==> src/rtl/bus_mem.sv <==
// bus_mem: word-addressed register-array memory with a req/ready handshake,
// programmable wait states, out-of-range error flag and a preload port.
module bus_mem #(
   parameter int DATA_W      = 16,
   parameter int ADDR_W      = 16,
   parameter int DEPTH       = 38,
   parameter int WAIT_STATES = 1
) (
   input  logic              clk,
   input  logic              reset,
   input  logic              req,
   input  logic              wr,
   input  logic [ADDR_W-1:0] addr,
   input  logic [DATA_W-1:0] wdata,
   output logic [DATA_W-1:0] rdata,
   output logic              ready,
   output logic              err,
   output logic              busy,
   input  logic              ld_en,
   input  logic [ADDR_W-1:0] ld_addr,
   input  logic [DATA_W-1:0] ld_data
);

   localparam int              IDX_W = (DEPTH > 1) ? $clog2(DEPTH) : 1;
   localparam logic [3:0]      WS    = 4'(WAIT_STATES);
   localparam logic [ADDR_W:0] LIMIT = (ADDR_W+1)'(DEPTH);

   typedef enum logic [1:0] {ST_IDLE, ST_WAIT, ST_DONE} state_t;

   state_t              state, state_nx;
   logic [3:0]          cnt, cnt_nx;
   logic                lwr, lwr_nx;
   logic [ADDR_W-1:0]   laddr, laddr_nx;
   logic [DATA_W-1:0]   lwdata, lwdata_nx;
   logic [DATA_W-1:0]   rdata_nx;
   logic                err_nx;

   logic                enter_done;
   logic                acc_wr;
   logic [ADDR_W-1:0]   acc_addr;
   logic [DATA_W-1:0]   acc_wdata;
   logic                acc_in_range;
   logic                ld_in_range;
   logic [IDX_W-1:0]    acc_idx;

   logic                mem_we;
   logic [IDX_W-1:0]    mem_idx;
   logic [DATA_W-1:0]   mem_wd;
   logic [DATA_W-1:0]   mem [DEPTH];

   assign ready = (state == ST_DONE);
   assign busy  = (state != ST_IDLE);

   // Next-state, request latching, completion data and the single memory write port.
   always_comb begin
      state_nx   = state;
      cnt_nx     = cnt;
      lwr_nx     = lwr;
      laddr_nx   = laddr;
      lwdata_nx  = lwdata;
      enter_done = 1'b0;
      acc_wr     = lwr;
      acc_addr   = laddr;
      acc_wdata  = lwdata;

      case (state)
         ST_IDLE, ST_DONE: begin
            state_nx = ST_IDLE;
            if (req) begin
               lwr_nx    = wr;
               laddr_nx  = addr;
               lwdata_nx = wdata;
               cnt_nx    = WS;
               if (WS == 4'd0) begin
                  // Zero wait states complete at the accepting edge, so the
                  // access is taken straight from the bus, not the latches.
                  state_nx   = ST_DONE;
                  enter_done = 1'b1;
                  acc_wr     = wr;
                  acc_addr   = addr;
                  acc_wdata  = wdata;
               end else begin
                  state_nx = ST_WAIT;
               end
            end
         end
         ST_WAIT: begin
            cnt_nx = cnt - 4'd1;
            if (cnt <= 4'd1) begin
               state_nx   = ST_DONE;
               enter_done = 1'b1;
               cnt_nx     = '0;
            end
         end
         default: state_nx = ST_IDLE;
      endcase

      acc_in_range = ({1'b0, acc_addr} < LIMIT);
      ld_in_range  = ({1'b0, ld_addr} < LIMIT);
      acc_idx      = acc_addr[IDX_W-1:0];

      err_nx   = 1'b0;
      rdata_nx = rdata;
      if (enter_done) begin
         err_nx = !acc_in_range;
         if (!acc_in_range) begin
            rdata_nx = '0;
         end else if (acc_wr) begin
            rdata_nx = acc_wdata;
         end else begin
            rdata_nx = mem[acc_idx];
         end
      end

      // Bus writes and preloads never coincide: preload needs IDLE with req low.
      mem_we  = 1'b0;
      mem_idx = acc_idx;
      mem_wd  = acc_wdata;
      if (enter_done && acc_wr && acc_in_range) begin
         mem_we = 1'b1;
      end else if ((state == ST_IDLE) && !req && ld_en && ld_in_range) begin
         mem_we  = 1'b1;
         mem_idx = ld_addr[IDX_W-1:0];
         mem_wd  = ld_data;
      end
   end

   // Control state, latched request and registered completion outputs.
   always_ff @(posedge clk or negedge reset) begin
      if (!reset) begin
         state  <= ST_IDLE;
         cnt    <= '0;
         lwr    <= 1'b0;
         laddr  <= '0;
         lwdata <= '0;
         rdata  <= '0;
         err    <= 1'b0;
      end else begin
         state  <= state_nx;
         cnt    <= cnt_nx;
         lwr    <= lwr_nx;
         laddr  <= laddr_nx;
         lwdata <= lwdata_nx;
         rdata  <= rdata_nx;
         err    <= err_nx;
      end
   end

   // Storage array; deliberately not reset so contents survive reset.
   always_ff @(posedge clk) begin
      if (mem_we) begin
         mem[mem_idx] <= mem_wd;
      end
   end

endmodule

==> config.mk <==
export PLATFORM = asap7
export DESIGN_NAME = bus_mem
export DESIGN_NICKNAME = d
export VERILOG_FILES = /design/src/rtl/bus_mem.sv
export SDC_FILE = /design/constraint.sdc
export NUM_CORES = 1
export LEC_CHECK = 0
export BUFFER_PORTS_ARGS = -buffer_cell BUFx2_ASAP7_75t_R
export CORE_UTILIZATION = 45
export CORNER = TC
export CTS_CLUSTER_DIAMETER = 30
export DETAILED_ROUTE_END_ITERATION = 6
export PLACE_DENSITY = 0.66
export RECOVER_POWER = 100
export SLEW_MARGIN = 20
export SYNTH_ARGS = -nofsm -noshare
export SYNTH_HDL_FRONTEND = slang
export SYNTH_SLANG_ARGS = --single-unit
==> constraint.sdc <==
# times in ps, capacitances in fF
create_clock -name clk -period 690 [get_ports clk]
set_input_delay 34.5 -clock clk [delete_from_list [all_inputs] [get_ports clk]]
set_output_delay 34.5 -clock clk [all_outputs]
set_load 10 [all_outputs]
==> results of run 1 <==
[synthesized netlist by cell type]
cell type / n / area (sq um)
NAND2x1: 821 / 71.8
OA21x2: 648 / 66.1
DFFHQNx1: 608 / 177
BUFx2: 239 / 17.4
OA211x2: 225 / 26.2
INVx1: 211 / 9.23
AO21x1: 160 / 14.0
AND2x2: 106 / 9.27
OR3x1: 75 / 6.56
BUFx3: 67 / 5.86
DFFASRHQNx1: 56 / 21.2
OR2x2: 56 / 4.90
AOI211x1: 40 / 7.00
NOR2x1: 38 / 3.32
OR4x1: 30 / 3.06
AND3x1: 26 / 2.27
BUFx6f: 17 / 2.48
AO32x1: 16 / 1.87
OAI21x1: 16 / 1.87
OAI22x1: 11 / 1.60
AND4x1: 9 / 0.919
AO221x1: 9 / 1.31
AO33x2: 9 / 1.31
OR5x1: 7 / 0.816
AND5x1: 6 / 0.700
AOI22x1: 6 / 0.875
OR4x2: 6 / 0.700
OA31x2: 4 / 0.875
AOI21x1: 3 / 0.350
AO22x1: 2 / 0.262
AND2x4: 1 / 0.146
INVx2: 1 / 0.0583
NAND2x2: 1 / 0.146
NOR3x1: 1 / 0.160
OA22x2: 1 / 0.146
TIEHIx1: 1 / 0.0437
[registers in the layout, summed over array words and instances (netlist names)]
name       cells
mem          608
acc_addr      16
acc_wdata     16
rdata         16
cnt            4
state          2
acc_wr         1
err            1
[worst register-to-register path, delay by kind of cell, from the launching register on]
| kind | cells | stage delay, ps |
|---|---|---|
| AO/OA/AOI/OAI | 5 | 351 |
| buffers and inverters | 2 | 127 |
| flip-flops | 1 | 87 |
| AND/OR/NAND/NOR | 1 | 37 |
[power groups by stage]
stage	Combinational (mW)	Sequential [mW]	Clock, mW
floorplan	0.306	1.16	0
global placement	0.373	1.17	0
detailed placement	0.372	1.17	0
CTS	0.384	1.13	0.832
global route	0.401	1.13	0.862
finish	0.387	1.13	0.826
[cell families after synthesis]
group,Yosys count,synth area share [%]
other cells,1,0.00946
simple gates,1183,22.7
buf+inv,535,7.58
flops,664,42.9
compound gates,1150,26.8
[routing by layer]
metal  part of all wire (%)  wire, microns  track usage (%)
M7                        0              0                0
M6                        0              0                0
M5                      1.5            158             1.29
M4                       10           1110             2.39
M3                       47           5130             21.7
M2                       41           4440             27.9
[through the flow]
step           setup slack (ps)  util, %
2_1_floorplan               274        -
3_3_place_gp                170     45.2
3_5_place_dp                176     45.2
4_1_cts                     172     47.3
5_1_grt                    76.7     47.2
6_report                   77.4     47.2
[worst paths after layout]
kind	to	slack, ps
hold / removal	acc_wdata[12]	8
setup reg to reg	rdata[14]	77
setup / recovery	rdata[14]	77
min in group asynchronous	cnt[2]	31
max in group asynchronous	acc_wdata[14]	589
hold reg to reg	cnt[3]	60
[layout make-up]
class                   count  area (sq um)
well taps                 296          8.63
fillers                  5137           538
clock inverters             6         0.802
inverters                 212          9.37
tie cells                  56          2.45
repair buffers            250          19.4
multi-input cells        2333           229
flip-flops and latches    664           199
clock buffers              58          14.1
[what timing repair did]
item,4_1_cts,5_1_grt
hold buffers,91,0
endpoints found under the hold margin,89,0
resized for setup,0,0
==> qor.txt, run 1 <==
Status: finished, violations left
Failing checks: slew limit
Internal power: 1.69 mW
Fmax: 1630 MHz
RSZ-0062 raised after global routing: false
Total iterations of the first detailed-routing run: 5
Overflow after GRT: 0
FP Rows: 118
Post-synth cell types: 36
Comb pwr share: 16.5%
Post-CTS Setup Bufs: 0
Vias: 31547
Antenna-violating nets left: 0
Port bufs: 87
Clock Latency Late Sink: 99 ps
Inst Count DP: 3719
Largest net degree at the start of global routing: 165
Placer Congestion: 0.584
Final hold slack: 7.52 ps
Final #Nets: 3623
CTS H-Tree Depth: 2
CTS tree: done
Largest stage delay, worst path: 116 ps
Leakage: 479 nW
Yosys reg bits: 664
Peak VDD IR: 0.00252 V
Area after DPL: 461 sq um
WP data required: 775 ps
Die area: 1160 sq um
Die width: 34.1 microns
Post-route insts no fill: 3875
Worst-path cell chain: BUFx10 -> BUFx3 -> OA211x2 -> OR3x1 -> AO21x1 -> AO33x2 -> AO21x1 -> AO21x1
Worst path most repeated cell: AO21x1
Warnings, synthesis: 1
Routed vias/inst: 8.14
Fin crit period: 613 ps
Core footprint: 1020 sq um
Max Slew Vio Count: 57
Hold_sp: wdata[12]
WP buf/inv: 2
Syn Inst Count: 3533
Drt first-iter violations: 669
Top delay family on crit path: compound AO/OA/AOI/OAI gates
Final setup viols: 0
N_diodes: 0
Sink Count: 664
Syn Area/Cell: 0.131 sq um
Hold Crit Depth: 5
Initial Util: 45.3%
CTS Buf Count: 37
Most common cell after layout, fill and taps aside: NAND2x1
WP data arrival: 698 ps
Worst Skew: 13.1 ps
Net Sw Frac: 27.9%
Crit share post-route: 88.8%
Final Cell Area: 482 sq um
R2R cell count: 8
Die height: 34.1 microns
Syn Std Cell Area: 462 sq um
Area grow syn2layout: 4.23%
Clock Tree Buf Depth: 3
Hold Path Class: in2reg
First-pass GRT wire length: 15900 microns
Pwr dens: 4870 nW/um^2
Max_slew headroom: -14.5%
Worst setup EP type: flip-flop
Ratio of cells with drive above 1 in the final layout: 38.4%
Dpl hpwl: 6650 microns
Commonest cells after routing, fill and taps aside: NAND2x1 (822), OA21x2 (648), DFFHQNx1 (608)
Overall power consumption: 2.34 mW
R2R Path Start: acc_addr[0]
Worst-path clk slew: 17 ps
Worst slew pin tran: 366 ps
WP depth: 8
Fraction of the yosys area taken by sequential cells: 42.9%
Drt wl/cell: 2.80 microns
CP startpoint kind: flip-flop
Reg power frac: 48.3%
Total GRT Usage: 10.9%
CTS Root Cell: BUFx8
Setup TNS: 0 ps
Clock power frac: 35.2%
Switching power of the nets: 0.654 mW
Io pins: 88
Critical path class: reg2reg
Worst Setup SP: acc_addr[0]
Maxcap violations: 0
Fin. Hold Viols: 0
Slowest-stage cell, CP: OA211x2
Drt drc: 0
Vias in the first global route: 26454
WL final: 10800 microns
CP max FO: 93
Note: power is estimated with default switching activity, not from simulation.
==> inputs of run 2 (changes only) <==
--- a/config.mk
+++ b/config.mk
@@ -6,11 +6,11 @@
 export NUM_CORES = 1
 export LEC_CHECK = 0
 export BUFFER_PORTS_ARGS = -buffer_cell BUFx2_ASAP7_75t_R
-export CORE_UTILIZATION = 45
+export CORE_UTILIZATION = 50
 export CORNER = TC
-export CTS_CLUSTER_DIAMETER = 30
+export CTS_CLUSTER_DIAMETER = 15
 export DETAILED_ROUTE_END_ITERATION = 6
-export PLACE_DENSITY = 0.66
+export PLACE_DENSITY = 0.71
 export RECOVER_POWER = 100
 export SLEW_MARGIN = 20
 export SYNTH_ARGS = -nofsm -noshare
==> qor.txt, run 2 (synthesized netlist as in run 1, its figures left out) <==
CTS H-Tree Depth: 2 (unchanged)
CTS tree: done (unchanged)
Area grow syn2layout: 4.87% (was 4.23%)
Post_cts resized: 0 (unchanged)
Drt drc: 0 (unchanged)
Clock Latency Late Sink: 97 ps (was 99 ps)
Total GRT Usage: 11.8% (was 10.9%)
FP Rows: 112 (was 118)
Pwr dens: 4930 nW/um^2 (was 4870 nW/um^2)
Die width: 32.4 microns (was 34.1 microns)
WL final: 10600 microns (was 10800 microns)
Vias: 31587 (was 31547)
Sink Count: 664 (unchanged)
Total iterations of the first detailed-routing run: 4 (was 5)
Port bufs: 87 (unchanged)
Commonest cells after routing, fill and taps aside: NAND2x1 (822), OA21x2 (648), DFFHQNx1 (608) (unchanged)
WP data arrival: 665 ps (was 698 ps)
Dpl hpwl: 6450 microns (was 6650 microns)
Fin crit period: 586 ps (was 613 ps)
CTS Root Cell: BUFx8 (unchanged)
Max Slew Vio Count: 0 (was 57)
Overflow after GRT: 0 (unchanged)
Crit share post-route: 84.9% (was 88.8%)
Ratio of cells with drive above 1 in the final layout: 38.7% (was 38.4%)
Die area: 1050 sq um (was 1160 sq um)
Post-CTS Setup Bufs: 0 (unchanged)
Core footprint: 918 sq um (was 1020 sq um)
Fmax: 1710 MHz (was 1630 MHz)
Io pins: 88 (unchanged)
Worst Skew: 10.6 ps (was 13.1 ps)
Fin. Hold Viols: 0 (unchanged)
Worst slew pin tran: 281 ps (was 366 ps)
First-pass GRT wire length: 15500 microns (was 15900 microns)
Maxcap violations: 0 (unchanged)
M4 routed WL: 1160 microns (was 1110 microns)
Drt first-iter violations: 653 (was 669)
Drt wl/cell: 2.73 microns (was 2.80 microns)
Vias in the first global route: 26128 (was 26454)
Largest register FFs: 608 (unchanged)
Setup TNS: 0 ps (unchanged)
Max_slew headroom: 12.1% (was -14.5%)
Clock Tree Buf Depth: 3 (unchanged)
Critical path class: reg2reg (unchanged)
Final setup viols: 0 (unchanged)
Uppermost routed layer: M6
Overall power consumption: 2.39 mW (was 2.34 mW)
Fillers: 4655 (was 5137)
RSZ-0062 raised after global routing: false (unchanged)
Worst setup EP type: flip-flop (unchanged)
Register with the most flip-flops: mem (unchanged)
DRT M2 WL: 4210 microns (was 4440 microns)
Routed vias/inst: 8.15 (was 8.14)
Most common cell after layout, fill and taps aside: NAND2x1 (unchanged)
CTS Buf Count: 37 (unchanged)
Die height: 32.4 microns (was 34.1 microns)
Hold Buf Count CTS: 99 (was 91)
Worst-path clk slew: 17 ps (about the same)
Antenna-violating nets left: 0 (unchanged)
Hold Path Class: in2reg (unchanged)
N_diodes: 0 (unchanged)
Initial Util: 50.4% (was 45.3%)
Largest net degree at the start of global routing: 149 (was 165)
Peak VDD IR: 0.00199 V (was 0.00252 V)
Status: finished clean (was finished, violations left)
Placer Congestion: 0.602 (was 0.584)
CP startpoint kind: flip-flop (unchanged)
WP data required: 769 ps (was 775 ps)
Final #Nets: 3637 (was 3623)
Routed wl M3: 5050 microns (was 5130 microns)
Leakage: 485 nW (was 479 nW)
CP max FO: 22 (was 93)
Final core utilization: 52.8% (was 47.2%)
run 2: per-layer routing:
| layer | GRT usage (%) | vias to the layer above |
|---|---|---|
| M5 | 1.33 | 2 |
| M3 | 23.4 | 1799 |
| M6 | 0 | 0 |
| M1 | - | 11850 |
| M4 | 2.49 | 121 |
| M2 | 30.0 | 17815 |
| M7 | 0 | - |
run 2: worst paths after layout:
path	cells past startpoint	from	end	slack (ps)
setup / recovery	9	state[0]	mem[21][15]	104
hold / removal	5	wdata[5]	acc_wdata[5]	10
setup reg to reg	9	state[0]	mem[21][15]	104
hold reg to reg	1	cnt[3]	cnt[3]	62
max in group asynchronous	7	reset	acc_addr[3]	542
min in group asynchronous	6	reset	rdata[7]	25
run 2: critical path, stage by stage, from the launching register on:
cell	delay (ps)
DFFASRHQNx1	91
INVx1	17
AND2x2	33
NAND2x1	68
INVx1	45
AND2x2	38
AOI22x1	75
OR3x1	71
BUFx2	75
OA21x2	41
run 2: final cells by class:
| type | count | area, sq um | area share, % |
|---|---|---|---|
| well taps | 281 | 8.19 | 1.69 |
| multi-input cells | 2333 | 229 | 47.1 |
| repair buffers | 264 | 21.9 | 4.51 |
| tie cells | 56 | 2.45 | 0.505 |
| clock buffers | 58 | 14.8 | 3.05 |
| flip-flops and latches | 664 | 199 | 41.0 |
| inverters | 212 | 9.37 | 1.93 |
| clock inverters | 9 | 1.09 | 0.226 |
run 2: power by group:
group / leakage [nW] / switching, mW / total [mW] / internal [mW]
clock: 23.8 / 0.411 / 0.863 / 0.452
combinational: 323 / 0.245 / 0.397 / 0.152
sequential: 138 / 0.0111 / 1.13 / 1.12
run 2: metrics by stage:
step / instance area (sq um) / worst slack, ps / hold WS [ps] / std cells
4_1_cts: 484 / 173 / 0.120 / 3867
3_3_place_gp: 460 / 181 / 59.3 / 3701
2_1_floorplan: 465 / 274 / 13.3 / 3588
6_report: 485 / 104 / 9.63 / 3877
3_5_place_dp: 460 / 182 / 59.6 / 3701
5_1_grt: 485 / 91.9 / 2.33 / 3877
